[config.mk]
export PLATFORM = asap7
export DESIGN_NAME = fir_coeff_reload_ctrl
export DESIGN_NICKNAME = d
export VERILOG_FILES = /design/src/rtl/fir_coeff_reload_ctrl.sv
export SDC_FILE = /design/constraint.sdc
export NUM_CORES = 1
export LEC_CHECK = 0
export BUFFER_PORTS_ARGS = -buffer_cell BUFx4_ASAP7_75t_R
export CAP_MARGIN = 25
export CORE_UTILIZATION = 28
export CORNER = WC
export CTS_CLUSTER_DIAMETER = 10
export CTS_CLUSTER_SIZE = 24
export DETAILED_ROUTE_END_ITERATION = 8
export HOLD_SLACK_MARGIN = 5.0
export MAX_ROUTING_LAYER = M5
export PLACE_DENSITY_LB_ADDON = 0.15
export SETUP_SLACK_MARGIN = 30.0
export SYNTH_ARGS = -nofsm -noshare
export SYNTH_HDL_FRONTEND = slang
export SYNTH_SLANG_ARGS = --single-unit
[constraint.sdc]
# times in ps, capacitances in fF
create_clock -name clk -period 700 [get_ports clk]
set_input_delay 105 -clock clk [delete_from_list [all_inputs] [get_ports clk]]
set_output_delay 105 -clock clk [all_outputs]
set_load 0.5 [all_outputs]
[src/rtl/fir_coeff_reload_ctrl.sv]
// ----------------------------------------------------------------------------
// fir_coeff_reload_ctrl
//   Sequences a full coefficient reload of the 4-phase FIR trigger filter:
//   pulses coeff_areset, copies 16 x 64-bit words (4 phases x 4 addresses)
//   from the slow-control bank into the FIR, optionally reads each word back
//   and compares it, then restarts the baseline sum and waits for the filter
//   to produce valid output again. While a reload runs it owns the FIR coeff_*
//   inputs, bsum_reset and the valid_in gate (valid_en).
//
// Ports
//   clk, reset_n            clock, asynchronous active-low reset
//   start, abort            begin reload (1-cycle pulse) / abandon reload
//   bank_req/idx/ack/data   coefficient bank read handshake, idx = {phase, adr}
//   coeff_areset            FIR coeff_in_areset
//   coeff_we/adr/wdata      one-hot phase write enable, address, write data
//   coeff_read              readback strobe
//   coeff_rvalid/rdata      per-phase readback valid, readback data
//   valid_en                gate ANDed with sample valid into the FIR
//   bsum_reset              FIR baseline-sum restart
//   fvalid                  FIR output valid
//   busy, done              reload in progress / 1-cycle completion pulse
//   err, err_code, err_idx  sticky error (1=verify 2=timeout 3=abort), word idx
// ----------------------------------------------------------------------------
module fir_coeff_reload_ctrl #(
    parameter int AR_LEN         = 4,
    parameter int VERIFY         = 1,
    parameter int RD_TIMEOUT     = 63,
    parameter int SETTLE_TIMEOUT = 255
) (
    input  logic        clk,
    input  logic        reset_n,
    input  logic        start,
    input  logic        abort,
    output logic        bank_req,
    output logic [3:0]  bank_idx,
    input  logic        bank_ack,
    input  logic [63:0] bank_data,
    output logic        coeff_areset,
    output logic [3:0]  coeff_we,
    output logic [1:0]  coeff_adr,
    output logic [63:0] coeff_wdata,
    output logic        coeff_read,
    input  logic [3:0]  coeff_rvalid,
    input  logic [63:0] coeff_rdata,
    output logic        valid_en,
    output logic        bsum_reset,
    input  logic        fvalid,
    output logic        busy,
    output logic        done,
    output logic        err,
    output logic [1:0]  err_code,
    output logic [3:0]  err_idx
);

    typedef enum logic [2:0] {
        IDLE, ARST, FETCH, WRITE, RDREQ, RDWAIT, BRST, SETTLE
    } state_t;

    localparam logic [1:0]  E_VERIFY  = 2'd1;
    localparam logic [1:0]  E_TIMEOUT = 2'd2;
    localparam logic [1:0]  E_ABORT   = 2'd3;
    localparam logic [15:0] AR_LAST   = 16'(AR_LEN - 1);
    localparam logic [8:0]  RD_LIM    = 9'(RD_TIMEOUT);
    localparam logic [8:0]  ST_LIM    = 9'(SETTLE_TIMEOUT);

    state_t      state;
    logic [3:0]  idx;
    logic [15:0] ar_cnt;
    logic [7:0]  tmo_cnt;

    logic [8:0]  tmo_nxt;
    logic        rv_hit;
    logic        err_hit;
    logic [1:0]  err_c;
    logic        step;

    // One extra bit so a limit of 255 is reachable from an 8-bit counter.
    assign tmo_nxt = {1'b0, tmo_cnt} + 9'd1;
    // Only the phase being verified matters; other rvalid bits are ignored.
    assign rv_hit  = coeff_rvalid[idx[1+2:2]];

    // Error detection. Abort outranks everything, including a simultaneous
    // ack/rvalid/fvalid, so it is tested first.
    always_comb begin
        err_hit = 1'b0;
        err_c   = 2'd0;
        if (state != IDLE && abort) begin
            err_hit = 1'b1;
            err_c   = E_ABORT;
        end else if (state == RDWAIT) begin
            if (rv_hit) begin
                if (coeff_rdata != coeff_wdata) begin
                    err_hit = 1'b1;
                    err_c   = E_VERIFY;
                end
            end else if (tmo_nxt == RD_LIM) begin
                err_hit = 1'b1;
                err_c   = E_TIMEOUT;
            end
        end else if (state == SETTLE) begin
            if (!fvalid && tmo_nxt == ST_LIM) begin
                err_hit = 1'b1;
                err_c   = E_TIMEOUT;
            end
        end
    end

    // Word finished: after the write when not verifying, or after a clean compare.
    assign step = ((state == WRITE) && (VERIFY == 0)) ||
                  ((state == RDWAIT) && rv_hit && !err_hit);

    always_ff @(posedge clk or negedge reset_n) begin
        if (!reset_n) begin
            state        <= IDLE;
            idx          <= 4'd0;
            ar_cnt       <= 16'd0;
            tmo_cnt      <= 8'd0;
            bank_req     <= 1'b0;
            bank_idx     <= 4'd0;
            coeff_areset <= 1'b0;
            coeff_we     <= 4'd0;
            coeff_adr    <= 2'd0;
            coeff_wdata  <= 64'd0;
            coeff_read   <= 1'b0;
            valid_en     <= 1'b1;
            bsum_reset   <= 1'b0;
            busy         <= 1'b0;
            done         <= 1'b0;
            err          <= 1'b0;
            err_code     <= 2'd0;
            err_idx      <= 4'd0;
        end else begin
            done <= 1'b0;
            if (err_hit) begin
                // idx is never advanced past 15, so a settle timeout reports 15.
                state        <= IDLE;
                err          <= 1'b1;
                err_code     <= err_c;
                err_idx      <= idx;
                busy         <= 1'b0;
                valid_en     <= 1'b1;
                coeff_areset <= 1'b0;
                coeff_we     <= 4'd0;
                coeff_read   <= 1'b0;
                bank_req     <= 1'b0;
                bsum_reset   <= 1'b0;
            end else begin
                case (state)
                    IDLE: begin
                        if (start && !abort) begin
                            state        <= ARST;
                            busy         <= 1'b1;
                            valid_en     <= 1'b0;
                            err          <= 1'b0;
                            err_code     <= 2'd0;
                            err_idx      <= 4'd0;
                            idx          <= 4'd0;
                            ar_cnt       <= 16'd0;
                            coeff_areset <= 1'b1;
                        end
                    end
                    ARST: begin
                        if (ar_cnt == AR_LAST) begin
                            coeff_areset <= 1'b0;
                            bank_req     <= 1'b1;
                            bank_idx     <= idx;
                            state        <= FETCH;
                        end else begin
                            ar_cnt <= ar_cnt + 16'd1;
                        end
                    end
                    FETCH: begin
                        if (bank_ack) begin
                            bank_req    <= 1'b0;
                            coeff_wdata <= bank_data;  // doubles as the compare reference
                            coeff_we    <= 4'b0001 << idx[3:2];
                            coeff_adr   <= idx[1:0];
                            state       <= WRITE;
                        end
                    end
                    WRITE: begin
                        coeff_we <= 4'd0;
                        if (VERIFY != 0) begin
                            coeff_read <= 1'b1;
                            coeff_adr  <= idx[1:0];
                            state      <= RDREQ;
                        end
                    end
                    RDREQ: begin
                        coeff_read <= 1'b0;
                        tmo_cnt    <= 8'd0;
                        state      <= RDWAIT;
                    end
                    RDWAIT: begin
                        if (!rv_hit) tmo_cnt <= tmo_nxt[7:0];
                    end
                    BRST: begin
                        // fvalid during the bsum_reset cycle itself is not sampled.
                        bsum_reset <= 1'b0;
                        tmo_cnt    <= 8'd0;
                        state      <= SETTLE;
                    end
                    SETTLE: begin
                        if (fvalid) begin
                            done  <= 1'b1;
                            busy  <= 1'b0;
                            state <= IDLE;
                        end else begin
                            tmo_cnt <= tmo_nxt[7:0];
                        end
                    end
                    default: state <= IDLE;
                endcase

                if (step) begin
                    if (idx == 4'd15) begin
                        bsum_reset <= 1'b1;
                        valid_en   <= 1'b1;
                        state      <= BRST;
                    end else begin
                        idx      <= idx + 4'd1;
                        bank_idx <= idx + 4'd1;
                        bank_req <= 1'b1;
                        state    <= FETCH;
                    end
                end
            end
        end
    end

endmodule

[asap7_excerpts/config.mk]
# Excerpt of asap7/config.mk
# A value set with ?= is a default, which the design's own settings replace.
export DONT_USE_CELLS          = *x1p*_ASAP7* *xp*_ASAP7*
export DONT_USE_CELLS          += SDF* ICG*
export MIN_ROUTING_LAYER       ?= M2
export MIN_CLK_ROUTING_LAYER   ?= M4
export MAX_ROUTING_LAYER       ?= M7
[asap7_excerpts/tech.lef]
# Excerpt of asap7/lef/asap7_tech_1x_201209.lef
LAYER M1
  TYPE ROUTING ;
  DIRECTION VERTICAL ;
  PITCH 0.036 ;
  WIDTH 0.018 ;
END M1
LAYER M2
  TYPE ROUTING ;
  DIRECTION HORIZONTAL ;
  WIDTH 0.018 ;
  PITCH 0.045 0.036 ;
END M2
LAYER M3
  TYPE ROUTING ;
  DIRECTION VERTICAL ;
  PITCH 0.036 ;
  WIDTH 0.018 ;
END M3
LAYER M4
  TYPE ROUTING ;
  DIRECTION HORIZONTAL ;
  PITCH 0.048 ;
  WIDTH 0.024 ;
END M4
LAYER M5
  TYPE ROUTING ;
  DIRECTION VERTICAL ;
  PITCH 0.048 ;
  WIDTH 0.024 ;
END M5
LAYER M6
  TYPE ROUTING ;
  DIRECTION HORIZONTAL ;
  PITCH 0.064 ;
  WIDTH 0.032 ;
END M6
LAYER M7
  TYPE ROUTING ;
  DIRECTION VERTICAL ;
  PITCH 0.064 ;
  WIDTH 0.032 ;
  TYPE ROUTING ;
  DIRECTION VERTICAL ;
END M7
# Excerpt of asap7/lef/asap7sc7p5t_28_R_1x_220121a.lef
SITE asap7sc7p5t
  CLASS CORE ;
  SIZE 0.054 BY 0.270 ;
END asap7sc7p5t
[asap7_excerpts/setRC.tcl]
# Excerpt of asap7/setRC.tcl
# Resistance in kohm and capacitance in fF, per um of wire. Final timing uses extracted values instead.
set_layer_rc -layer M2 -resistance 4.62311E-02 -capacitance 1.84542E-01
set_layer_rc -layer M3 -resistance 3.63251E-02 -capacitance 1.53955E-01
set_layer_rc -layer M4 -resistance 2.03083E-02 -capacitance 1.89434E-01
set_layer_rc -layer M5 -resistance 1.93005E-02 -capacitance 1.71593E-01
set_layer_rc -layer M6 -resistance 1.18619E-02 -capacitance 1.76146E-01
set_layer_rc -layer M7 -resistance 1.25311E-02 -capacitance 1.47030E-01
set_wire_rc -signal -resistance 3.23151E-02 -capacitance 1.73323E-01
set_wire_rc -clock -resistance 5.13971E-02 -capacitance 1.44549E-01
[asap7_excerpts/cells.lib]
/* Excerpt of the cell library that the flow read, with its values unchanged. Cells: for some kinds
   of gate, the type with the most instances after synthesis of run 1. It also covers part of the
   worst setup path after layout of run 1. Some of that path's arcs have their delay table, in full.
   Further tables are examples, with their first few index points only. Units and nominal
   conditions, the same in each file, are given once. Everything else is left out. */
/* asap7/lib/NLDM/asap7sc7p5t_AO_RVT_SS_nldm_211120.lib.gz */
library (asap7sc7p5t_AO_RVT_SS_nldm_211120) {
  delay_model : table_lookup;
  capacitive_load_unit (1,ff);
  leakage_power_unit : "1pW";
  time_unit : "1ps";
  voltage_unit : "1V";
  input_threshold_pct_fall : 50;
  input_threshold_pct_rise : 50;
  nom_temperature : 100;
  nom_voltage : 0.63;
  output_threshold_pct_fall : 50;
  output_threshold_pct_rise : 50;
  slew_lower_threshold_pct_fall : 10;
  slew_lower_threshold_pct_rise : 10;
  slew_upper_threshold_pct_fall : 90;
  slew_upper_threshold_pct_rise : 90;
  operating_conditions (PVT_0P63V_100C) {
    process : 1;
    temperature : 100;
    voltage : 0.63;
  }
  cell (AO21x1_ASAP7_75t_R) {
    area : 0.08748;
    leakage_power () {
      value : 1595.57;
    }
    pin (Y) {
      direction : output;
      function : "(A1 * A2) + (B)";
    }
    pin (A1) {
      direction : input;
      capacitance : 0.514506;
    }
    pin (A2) {
      direction : input;
      capacitance : 0.528252;
    }
    pin (B) {
      direction : input;
      capacitance : 0.529141;
    }
  }
}
/* asap7/lib/NLDM/asap7sc7p5t_INVBUF_RVT_SS_nldm_220122.lib.gz */
library (asap7sc7p5t_INVBUF_RVT_SS_nldm_211120) {
  cell (INVx1_ASAP7_75t_R) {
    area : 0.04374;
    leakage_power () {
      value : 707.158;
    }
    pin (Y) {
      direction : output;
      function : "!A";
    }
    pin (A) {
      direction : input;
      capacitance : 0.578766;
    }
  }
}
/* asap7/lib/NLDM/asap7sc7p5t_SEQ_RVT_SS_nldm_220123.lib */
library (asap7sc7p5t_SEQ_RVT_SS_nldm_220123) {
  lu_table_template (delay_template_7x7) {
    variable_1 : input_net_transition;
    variable_2 : total_output_net_capacitance;
  }
  power_lut_template (passive_power_template_7x1) {
    variable_1 : input_transition_time;
  }
  cell (DFFASRHQNx1_ASAP7_75t_R) {
    area : 0.37908;
    leakage_power () {
      value : 4004.39;
    }
    pin (QN) {
      direction : output;
      function : "IQN";
      timing () {
        related_pin : "CLK";
        timing_sense : non_unate;
        timing_type : rising_edge;
        cell_fall (delay_template_7x7) {
          index_1 ("5, 10, 20, 40, 80, 160, 320");
          index_2 ("0.72, 1.44, 2.88, 5.76, 11.52, 23.04, 46.08");
          values ( \
            "80.3453, 89.6984, 103.894, 124.444, 157.11, 215.258, 327.35", \
            "82.1774, 91.5516, 105.75, 126.286, 158.988, 217.08, 329.112", \
            "85.879, 95.2297, 109.433, 129.978, 162.66, 220.817, 332.963", \
            "92.7843, 102.134, 116.347, 136.878, 169.595, 227.733, 339.94", \
            "103.8, 113.186, 127.4, 147.952, 180.674, 238.76, 350.848", \
            "119.48, 128.851, 143.06, 163.615, 196.357, 254.443, 366.515", \
            "141.763, 151.05, 165.217, 185.76, 218.484, 276.574, 388.898" \
          );
        }
      }
    }
    pin (CLK) {
      direction : input;
      capacitance : 0.433982;
      internal_power () {
        when : "(!D * !RESETN * !SETN * !QN)";
        rise_power (passive_power_template_7x1) {
          index_1 ("5, 10, 20");
          values ( \
            "0.212268, 0.210696, 0.208206" \
          );
        }
      }
    }
    pin (D) {
      direction : input;
      capacitance : 0.527811;
    }
    pin (RESETN) {
      direction : input;
      capacitance : 0.704025;
    }
    pin (SETN) {
      direction : input;
      capacitance : 1.02641;
    }
    ff (IQN,IQNN) {
      clear : "!SETN";
      clocked_on : "CLK";
      next_state : "!D";
      preset : "!RESETN";
    }
  }
}
/* asap7/lib/NLDM/asap7sc7p5t_SIMPLE_RVT_SS_nldm_211120.lib.gz */
library (asap7sc7p5t_SIMPLE_RVT_SS_nldm_211120) {
  lu_table_template (delay_template_7x7_x1) {
    variable_1 : input_net_transition;
    variable_2 : total_output_net_capacitance;
  }
  cell (AND4x1_ASAP7_75t_R) {
    area : 0.10206;
    leakage_power () {
      value : 1383.4;
    }
    pin (Y) {
      direction : output;
      function : "(A * B * C * D)";
      timing () {
        related_pin : "C";
        timing_sense : positive_unate;
        timing_type : combinational;
        cell_rise (delay_template_7x7_x1) {
          index_1 ("5, 10, 20, 40, 80, 160, 320");
          index_2 ("0.72, 1.44, 2.88, 5.76, 11.52, 23.04, 46.08");
          values ( \
            "42.6925, 49.1964, 60.2025, 79.7712, 117.068, 190.849, 338.085", \
            "43.8731, 50.4085, 61.403, 80.9783, 118.27, 192.053, 339.292", \
            "45.9436, 52.4657, 63.4462, 83.0144, 120.322, 194.108, 341.348", \
            "49.8562, 56.3401, 67.2773, 86.8373, 124.142, 197.926, 345.17", \
            "56.5809, 63.245, 74.4758, 94.2059, 131.554, 205.337, 352.605", \
            "67.1989, 74.1178, 85.4863, 105.533, 143.366, 217.299, 364.518", \
            "83.2477, 90.7272, 102.639, 123.149, 161.103, 235.43, 382.97" \
          );
        }
      }
    }
    pin (A) {
      direction : input;
      capacitance : 0.553061;
    }
    pin (B) {
      direction : input;
      capacitance : 0.510941;
    }
    pin (C) {
      direction : input;
      capacitance : 0.507309;
    }
    pin (D) {
      direction : input;
      capacitance : 0.526481;
    }
  }
  cell (XOR2x2_ASAP7_75t_R) {
    area : 0.16038;
    leakage_power () {
      value : 3291.53;
    }
    pin (Y) {
      direction : output;
      function : "(A * !B) + (!A * B)";
    }
    pin (A) {
      direction : input;
      capacitance : 0.847255;
    }
    pin (B) {
      direction : input;
      capacitance : 0.901156;
    }
  }
}
# Word level (Yosys, flattened, before mapping)
# Index checks and enable logic that the tools add are counted.
# totals
ramBits	0
memories	0
inputBits	138
output_inout_bits	88
wordCells	158
mem_bits_ro	0
latchBits	0
ff_bits	119
# op_classes
eq_ne	25
addsub	3
bitwise	1
n_reduce_logical	30
n_div	0
mul	0
shift	1
muxes	79
order_cmp	1
# op_table
op	count
$ne A64 B64 Y1	1
$mux W4	13
$mux W1	35
$mux W16	2
$pmux W16 S2	1
$pmux W8 S3	1
$mux W3	7
$pmux W3 S7	1
$mux W2	10
$reduce_bool A3 Y1	6
$add A16 B1 Y16 const B	1
$eq A16 B2 Y1 const B	1
$mux W8	2
$ne A4 B4 Y1 const B	4
$eq A3 B3 Y1 const B	4
$ne A3 B3 Y1 const B	4
$reduce_and A3 Y1	4
$ne A2 B2 Y1 const B	5
$add A8 B1 Y9 const B	1
$eq A9 B6 Y1 const B	1
$eq A9 B8 Y1 const B	1
$reduce_bool A9 Y1	1
$pmux W1 S2	4
$pmux W4 S2	1
17 further kinds	29

# Depth between registers and ports, before layout
# Gate-level depths: netlist of run 1.
# depth
depth_word	11
depth_mapped	10
ltp_nobuf	7

# Least setup slack after synthesis of run 1
# Ideal clock, no wire load.
# synth_timing
path_type	reg-to-reg
start	register tmo_cnt[1]
end	register bank_idx[3]
stages_incl_launch_ff	11
setup_slack_ps	122.6
setup_time_ps	34.1
required_ps	665.9
arrival_ps	543.3
synth_period_minus_slack_ps	577.4
n_path_buf	3
cell_sequence	DFFASRHQNx1 OR4x1 BUFx3 OA21x2 AO21x1 AO221x1 AND2x2 BUFx3 NAND2x1 BUFx3 OA22x2
# synth_between
elab_chain_cells	10
elab_cells_between_ends	13
classes_between	add/sub: 1; eq/ne: 2; mux: 7; reduce/logical: 3
# synth_rtl
element	line_no	source
from (decl)	69	logic [7:0] tmo_cnt;
from (signal assigned)	195	if (!rv_hit) tmo_cnt <= tmo_nxt[7:0];
from (signal assigned)	209	tmo_cnt <= tmo_nxt[7:0];
$add A8 B1 Y9 *	78	assign tmo_nxt = {1'b0, tmo_cnt} + 9'd1;
$eq A9 B8 Y1	101	if (!fvalid && tmo_nxt == ST_LIM) begin
$logic_and A1 B1 Y1	101	
$mux W1	101	
$mux W1	100	end else if (state == SETTLE) begin
$mux W1 *	90	end else if (state == RDWAIT) begin
$mux W1 *	87	if (state != IDLE && abort) begin
$logic_not A1 Y1	110	((state == RDWAIT) && rv_hit && !err_hit);
$logic_and A1 B1 Y1	110	
$mux W4	215	if (step) begin
to (signal assigned)	166	bank_idx <= idx;
to (signal assigned)	222	bank_idx <= idx + 4'd1;
to (decl)	35	output logic [3:0] bank_idx,
# Every way passes the cells marked *; elsewhere a longest branch is shown, timed or not.
# A chain may end at the register's enable or synchronous reset.

# Worst setup path in the final report of run 1
# layout_timing
start	register coeff_wdata[52]
end	register coeff_wdata[30]
# layout_between
elab_chain_cells	7
# layout_rtl
element	line_no	source
from (decl)	41	output logic [63:0] coeff_wdata,
from (signal assigned)	175	coeff_wdata <= bank_data;
$ne A64 B64 Y1	92	if (coeff_rdata != coeff_wdata) begin
$mux W1	92	
$mux W1	91	if (rv_hit) begin
$mux W1	90	
$mux W1	87	
$not A1 Y1 (no line)	n/a	
$reduce_and A3 Y1 (no line)	n/a	
# No other way between the ends.

# The excerpt's cells in the synthesized netlist of run 1
# synth_cells_by_type
lib_cell	count	area_um2
DFFASRHQNx1	119	45.111
INVx1	116	5.074
AND4x1	88	8.981
AO21x1	85	7.436
XOR2x2	64	10.264
other types (29)	265	27.440
total	737	104.305

# Worst setup path after layout of run 1, arc by arc
# Loads are pin plus wire capacitance. Wire resistance can move a delay away from a plain table lookup.
# layout_launch
path_type	reg-to-reg
launch_clock_arrival_ps	127.1
# layout_path_arcs
lib_cell	arc	edge_in_out	input_wire_delay_ps	input_transition_ps	load_fF	cell_delay_ps
DFFASRHQNx1	CLK to QN	rise to fall	0.0	21.9	2.67	107.8
XOR2x2	A to Y	fall to rise	0.5	58.5	0.56	59.1
AND4x1	B to Y	rise to rise	0.0	14.4	0.58	42.0
AND5x1	A to Y	rise to rise	0.0	20.6	1.73	61.1
AND4x1	D to Y	rise to rise	0.4	38.6	3.15	68.5
AO21x2	A2 to Y	rise to rise	0.9	57.4	8.20	67.7
BUFx6f	A to Y	rise to rise	1.7	68.9	46.12	79.5
AND4x1	C to Y	rise to rise	18.0	137.9	0.68	63.9
AO21x1	B to Y	rise to rise	0.1	25.0	0.92	27.8
# layout_path_end
arrival_ps	726.0
required_ps	792.4
setup_slack_ps	66.4

==> results of run 1 <==
## critical path: stages, from the launching register on
cell         delay, ps
DFFASRHQNx1        108
XOR2x2              59
AND4x1              42
AND5x1              61
AND4x1              69
AO21x2              68
BUFx6f              80
AND4x1              64
AO21x1              28
## per-stage QoR
step	utilization (%)	power [mW]
3_5_place_dp	36.6	0.679
6_report	38.0	0.852
3_3_place_gp	36.6	0.678
5_1_grt	38.0	0.888
2_1_floorplan	-	0.527
4_1_cts	38.0	0.861
## cell type report
type	instances	area, sq um
Tie cell	119	5.21
Timing Repair Buffer	250	25.2
Clock buffer	30	5.25
Fill cell	1901	228
Tap cell	142	4.14
Sequential cell	119	45.1
Inverter	116	5.07
Multi-Input combinational cell	448	50.1
## cell usage after synthesis, drive strengths merged (2+ instances only)
library cell and instances:
DFFASRHQN 119, INV 116, AND4 88, AO21 85, XOR2 64, BUF 53, AND3 24, NOR2 23
OR3 21, OA21 18, NAND2 16, AND2 13, AND5 12, OR4 10, OAI22 9, AOI21 8
OR5 8, AO31 7, AO32 7, OR2 7, NOR3 5, OA211 5, OAI21 4, OA31 3
AO211 2, AO221 2, AOI211 2, AOI221 2
## routing by layer
| layer | global-route usage (%) | up-vias | share of wire, % |
|---|---|---|---|
| M7 | - | - | 0 |
| M2 | 19.9 | 4775 | 42 |
| M1 | - | 3115 | - |
| M5 | 2.80 | 0 | 4.8 |
| M4 | 2.96 | 132 | 8.0 |
| M3 | 15.9 | 474 | 46 |
| M6 | - | 0 | 0 |
## path summary, 6_finish.rpt
path | endpoint | slack (ps) | startpoint
max in group asynchronous | err_idx[1]$_DFFE_PN0P_ | 507 | reset_n
hold / removal | tmo_cnt[4]$_DFFE_PN0P_ | 12 | reset_n
min in group clk | coeff_wdata[3]$_DFFE_PN0P_ | 36 | bank_data[3]
hold reg to reg | bank_idx[1]$_DFFE_PN0N_ | 86 | bank_idx[1]$_DFFE_PN0N_
setup reg to reg | coeff_wdata[30]$_DFFE_PN0P_ | 66 | coeff_wdata[52]$_DFFE_PN0P_
setup / recovery | coeff_wdata[30]$_DFFE_PN0P_ | 66 | coeff_wdata[52]$_DFFE_PN0P_
## state kept, by name (all words and copies together) (netlist names), 3 cells and up
name and flops:
err_idx 4, state 3, tmo_cnt 8, bank_idx 4
idx 4, coeff_we 4, coeff_wdata 64, ar_cnt 16
## cell families after synthesis
kind of cell | count (synthesis)
AND/OR/NAND/NOR | 227
buffers and inverters | 169
AO/OA/AOI/OAI | 157
flip-flops | 119
XOR/XNOR | 64
other | 1
## power by group through the flow
stage	Sequential, mW	Combinational [mW]	Clock (mW)
3_5_place_dp	0.274	0.404	0
2_1_floorplan	0.266	0.261	0
3_3_place_gp	0.274	0.404	0
4_1_cts	0.272	0.406	0.183
6_report	0.271	0.400	0.180
5_1_grt	0.276	0.422	0.190
==> flow_metrics.py, run 1 <==
metrics = {
    "outcome": {
        "status": "finished, final reports clean",
    },
    "synthesis": {
        "async_flop_share_pct": 100,
        "yosys.area_share.simple_pct": 21.3,
        "ys_types": 34,
        "synth_area_sq_um": 104,
        "synth_comb_area_leader": "simple AND/OR/NAND/NOR gates",
        "syn_avg_cell_area_sq_um": 0.142,
        "synth_ff_type": "DFFASRHQNx1",
        "yosys.area_share.xor_xnor_pct": 9.84,
        "ys_warn_count": 1,
        "ys_top_cells_by_area": "DFFASRHQNx1 43%, XOR2x2 9.8%, AND4x1 8.6%, AO21x1 7.1%, INVx1 4.9%",
        "synth-compound-area-share_pct": 16.9,
        "synthCells": 737,
        "synth-seq-area-share_pct": 43.2,
        "synthAdderAreaFrac_pct": 0,
        "ys_ff_latch": 119,
        "synth_top_area_cell": "DFFASRHQNx1",
        "yosysTopAreaCellShare_pct": 43.2,
    },
    "final_layout": {
        "stdcell_area_sq_um": 140,
        "final_cell_mix": "225 x BUFx4, 119 x DFFASRHQNx1, 119 x TIEHIx1, 116 x INVx1, 88 x AND4x1",
        "antennaDiodeCount": 0,
        "nNetsFinal": 1209,
        "layout_commonest_cell": "BUFx4",
        "final_layout_size_suffix_gt1_share_pct": 37.2,
        "stdcell_count": 1224,
        "syn2layout_area_growth_pct": 34.4,
    },
    "grt": {
        "grt_pass1_vias": 7744,
        "grtUsageTotal_pct": 11.0,
        "grt_max_degree": 65,
        "grt-ovfl-total": 0,
        "grt_first_pass_wirelength_um": 4660,
    },
    "pwr": {
        "power_switching_mw": 0.275,
        "p_per_area_nw_per_um2": 6080,
        "p_leak_nw": 1520,
        "seqPwrFrac_pct": 31.9,
        "p_int_mw": 0.575,
        "clkPwrFrac_pct": 21.2,
        "ir_drop_uv": 1560,
        "p_comb_share_pct": 47.0,
        "switching_share_pct": 32.3,
    },
    "die": {
        "rows": 71,
        "die_y_um": 21.3,
        "pin_count": 226,
        "die_x_um": 21.3,
        "die_area_sq_um": 454,
        "start_util_pct": 28.3,
        "core_sq_um": 369,
    },
    "job": {
        "max_cap_violations": 0,
    },
    "drt": {
        "wire_per_inst_um": 2.62,
        "drt_pass1_iterations": 4,
        "m3_length_um": 1460,
        "vias_per_cell": 6.94,
        "antenna_left": 0,
        "wl_m2_um": 1340,
        "dr_wl_m4_um": 256,
        "drt_iter0_markers": 182,
        "routed-via-count": 8496,
        "drc_errors": 0,
        "routed_wl_um": 3210,
    },
    "clocking": {
        "postCtsHoldBufs": 0,
        "cts-root-buf": "BUFx4",
        "clockBufferDepth": 2,
        "clk_latency_ps": 128,
        "post_cts_resized": 0,
        "cts-htree-levels": 4,
        "cts_made_buffers": 17,
        "cts_setup_buffers": 0,
        "clkSinkCount": 119,
        "cts_tree": "built",
        "clk_pin_slew_worst_paths_ps": 22,
    },
    "timing": {
        "clock.fmax_mhz": 1580,
        "fin_crit_sh_pct": 90.5,
        "whs_ps": 12.5,
        "period_minus_slack_ps": 634,
        "worst_slack_ps": 66.4,
        "tightest_slew_ps": 209,
        "clock_skew_ps": 10.9,
        "maxSlewViolCount": 0,
        "rsz0062_at_grt": "false",
        "finalSetupViolations": 0,
        "setup_tns_ps": 0,
        "slew_headroom_pct": 34.7,
        "hold_viol_final": 0,
    },
    "critical_path": {
        "cp-start-kind": "flip-flop",
        "arrival_ps": 726,
        "cp_max_fo": 63,
        "crit_required_ps": 792,
        "critPathCaptureType": "flip-flop",
        "critical_path_class": "reg -> reg",
        "worstRegToRegCells": 8,
    },
    "worst_hold_path": {
        "hp-class": "in -> async",
    },
    "placed_design": {
        "dp_hpwl_um": 2400,
        "port_buffers": 225,
        "dpl-instance-area_sq_um": 135,
        "placed_cells": 1194,
        "gp_congestion": 0.594,
        "dpl_worst_slack_ps": 44.4,
    },
}
(Power assumes the default switching activity.)
==> inputs of run 2 (changes only) <==
--- a/config.mk
+++ b/config.mk
@@ -5,7 +5,7 @@
 export SDC_FILE = /design/constraint.sdc
 export NUM_CORES = 1
 export LEC_CHECK = 0
-export BUFFER_PORTS_ARGS = -buffer_cell BUFx4_ASAP7_75t_R
+export BUFFER_PORTS_ARGS = -buffer_cell BUFx2_ASAP7_75t_R
 export CAP_MARGIN = 25
 export CORE_UTILIZATION = 28
 export CORNER = WC
==> run 2 against run 1 <==
Final cell count rose by 0.16%. Highest routed layer unchanged. Critical endpoint is now bank_idx[3]$_DFFE_PN0N_. Largest power group unchanged. Sequential power about the same. Maximum frequency up 0.10%. Worst hold slack gained 9.9 ps.
==> flow_metrics.py, run 2 (synthesis gave the netlist of run 1 again) <==
metrics = {
    "grt": {
        "grt_max_degree": 72,
        "grt-ovfl-total": 0,
        "grt_first_pass_wirelength_um": 4670,
        "grtUsageTotal_pct": 11.0,
        "grt_pass1_vias": 7640,
    },
    "final_layout": {
        "layout_commonest_cell": "BUFx2",
        "largest-register": "coeff_wdata",
        "final_cell_mix": "240 x BUFx2, 119 x DFFASRHQNx1, 119 x TIEHIx1, 116 x INVx1, 88 x AND4x1",
        "antennaDiodeCount": 0,
        "final_layout_size_suffix_gt1_share_pct": 37.3,
        "largest_reg_flops": 64,
        "largestRegisters": "coeff_wdata x64, ar_cnt x16, tmo_cnt x8",
        "nNetsFinal": 1209,
        "syn2layout_area_growth_pct": 28.0,
    },
    "critical_path": {
        "r2r_end": "bank_idx[3]$_DFFE_PN0N_",
        "cp-endpoint": "bank_idx[3]$_DFFE_PN0N_",
        "arrival_ps": 725,
        "critPathCaptureType": "flip-flop",
        "cp-startpoint": "tmo_cnt[1]$_DFFE_PN0P_",
        "rrSetupSlack_ps": 67,
        "crit_required_ps": 792,
        "cp-start-kind": "flip-flop",
        "worstRegToRegCells": 9,
        "r2r-start": "tmo_cnt[1]$_DFFE_PN0P_",
        "critical_path_class": "reg -> reg",
        "cp_max_fo": 38,
    },
    "drt": {
        "routed-via-count": 8611,
        "routed_wl_um": 3210,
        "drt_iter0_markers": 208,
        "drt_pass1_iterations": 4,
        "drc_errors": 0,
        "wire_per_inst_um": 2.62,
        "antenna_left": 0,
        "vias_per_cell": 7.02,
    },
    "die": {
        "core_sq_um": 369,
        "pin_count": 226,
        "die_area_sq_um": 454,
        "die_y_um": 21.3,
        "die_x_um": 21.3,
        "start_util_pct": 28.3,
        "rows": 71,
    },
    "timing": {
        "hold_viol_final": 0,
        "fin_crit_sh_pct": 90.4,
        "setup_tns_ps": 0,
        "rsz0062_at_grt": "false",
        "clock_skew_ps": 8.78,
        "period_minus_slack_ps": 633,
        "finalSetupViolations": 0,
        "worst_slack_ps": 67.1,
        "tightest_slew_ps": 239,
        "slew_headroom_pct": 25.4,
        "maxSlewViolCount": 0,
        "clock.fmax_mhz": 1580,
    },
    "worst_hold_path": {
        "hp-class": "in -> async",
    },
    "clocking": {
        "cts_made_buffers": 17,
        "clockBufferDepth": 2,
        "clkSinkCount": 119,
        "post_cts_resized": 0,
        "cts-htree-levels": 4,
        "clk_pin_slew_worst_paths_ps": 22,
        "cts-root-buf": "BUFx4",
        "cts_setup_buffers": 0,
        "clk_latency_ps": 127,
        "cts_tree": "built",
    },
    "pwr": {
        "p_per_area_nw_per_um2": 6030,
        "p_leak_nw": 1320,
        "ir_drop_uv": 1500,
    },
    "placed_design": {
        "dpl_worst_slack_ps": 49.7,
        "dp_hpwl_um": 2380,
        "gp_congestion": 0.591,
        "port_buffers": 225,
    },
    "outcome": {
        "status": "finished, final reports clean",
    },
    "job": {
        "max_cap_violations": 0,
    },
}
[run 2: changes by cell type in the layout (fill, tap and decap cells not counted), moves of 2 or more]
cell / before / now
BUFx5: 4 / 2
INVx4: 0 / 3
BUFx2: 23 / 240
BUFx8: 4 / 1
BUFx6f: 4 / 6
INVx3: 0 / 4
BUFx3: 0 / 3
INVx5: 0 / 4
BUFx10: 20 / 16
BUFx4: 225 / 1
[run 2: worst min-delay path by stage]
stage | from | end | slack (ps) | cells after the start
after floorplan | reset_n | valid_en$_DFF_PN1_ | 62 | 0
after detailed placement | bank_idx[1]$_DFFE_PN0N_ | bank_idx[1]$_DFFE_PN0N_ | 87 | 1
after global routing | bank_data[48] | coeff_wdata[48]$_DFFE_PN0P_ | 13 | 3
final | reset_n | tmo_cnt[4]$_DFFE_PN0P_ | 22 | 2
after CTS | bank_data[48] | coeff_wdata[48]$_DFFE_PN0P_ | 18 | 3
after global placement | bank_idx[1]$_DFFE_PN0N_ | bank_idx[1]$_DFFE_PN0N_ | 86 | 1
[run 2: area by class of cell]
cell class | instances | area, sq um
well taps | 142 | 4.14
tie cells | 119 | 5.21
clock inverters | 13 | 1.40
inverters | 116 | 5.07
clock buffers | 19 | 3.62
repair buffers | 250 | 18.8
flip-flops and latches | 119 | 45.1
multi-input cells | 448 | 50.1
fillers | 1892 | 235
[run 2: worst max-delay path, cell delays in order (launching register included)]
cell and delay (ps):
DFFASRHQNx1 120, OR4x1 105, OAI21x1 27, AO21x1 30
AO221x1 46, AND2x2 47, BUFx6f 42, BUFx6f 58
AND3x1 71, OA22x2 42
[run 2: through the flow]
step | utilization, % | hold slack (ps) | power [mW] | std cells | cell area (sq um)
4_1_cts | 36.2 | 18.4 | 0.813 | 1226 | 133
6_report | 36.2 | 22.4 | 0.804 | 1226 | 133
2_1_floorplan | - | 62.2 | 0.527 | 855 | 109
3_3_place_gp | 34.8 | 86.3 | 0.643 | 1193 | 128
5_1_grt | 36.2 | 12.7 | 0.840 | 1226 | 133
3_5_place_dp | 34.8 | 86.8 | 0.643 | 1193 | 128
[run 2: layer usage]
layer,up-vias,global-route usage (%),wire length (um)
M3,524,16.1,1490
M7,-,-,0
M5,0,2.51,117
M6,0,-,0
M4,125,2.83,283
M2,4845,20.1,1320
M1,3117,-,-
[run 2: where the power goes]
part | internal (mW) | switching, mW
Combinational | 0.197 | 0.165
Clock | 0.0916 | 0.0753
Sequential | 0.224 | 0.0497
Total | 0.513 | 0.290
[run 2: repair_timing]
| item | CTS | global route |
|---|---|---|
| hold buffers | 1 | 0 |
| setup endpoints to repair | 0 | 0 |
| endpoints found under the hold margin | 14 | 0 |
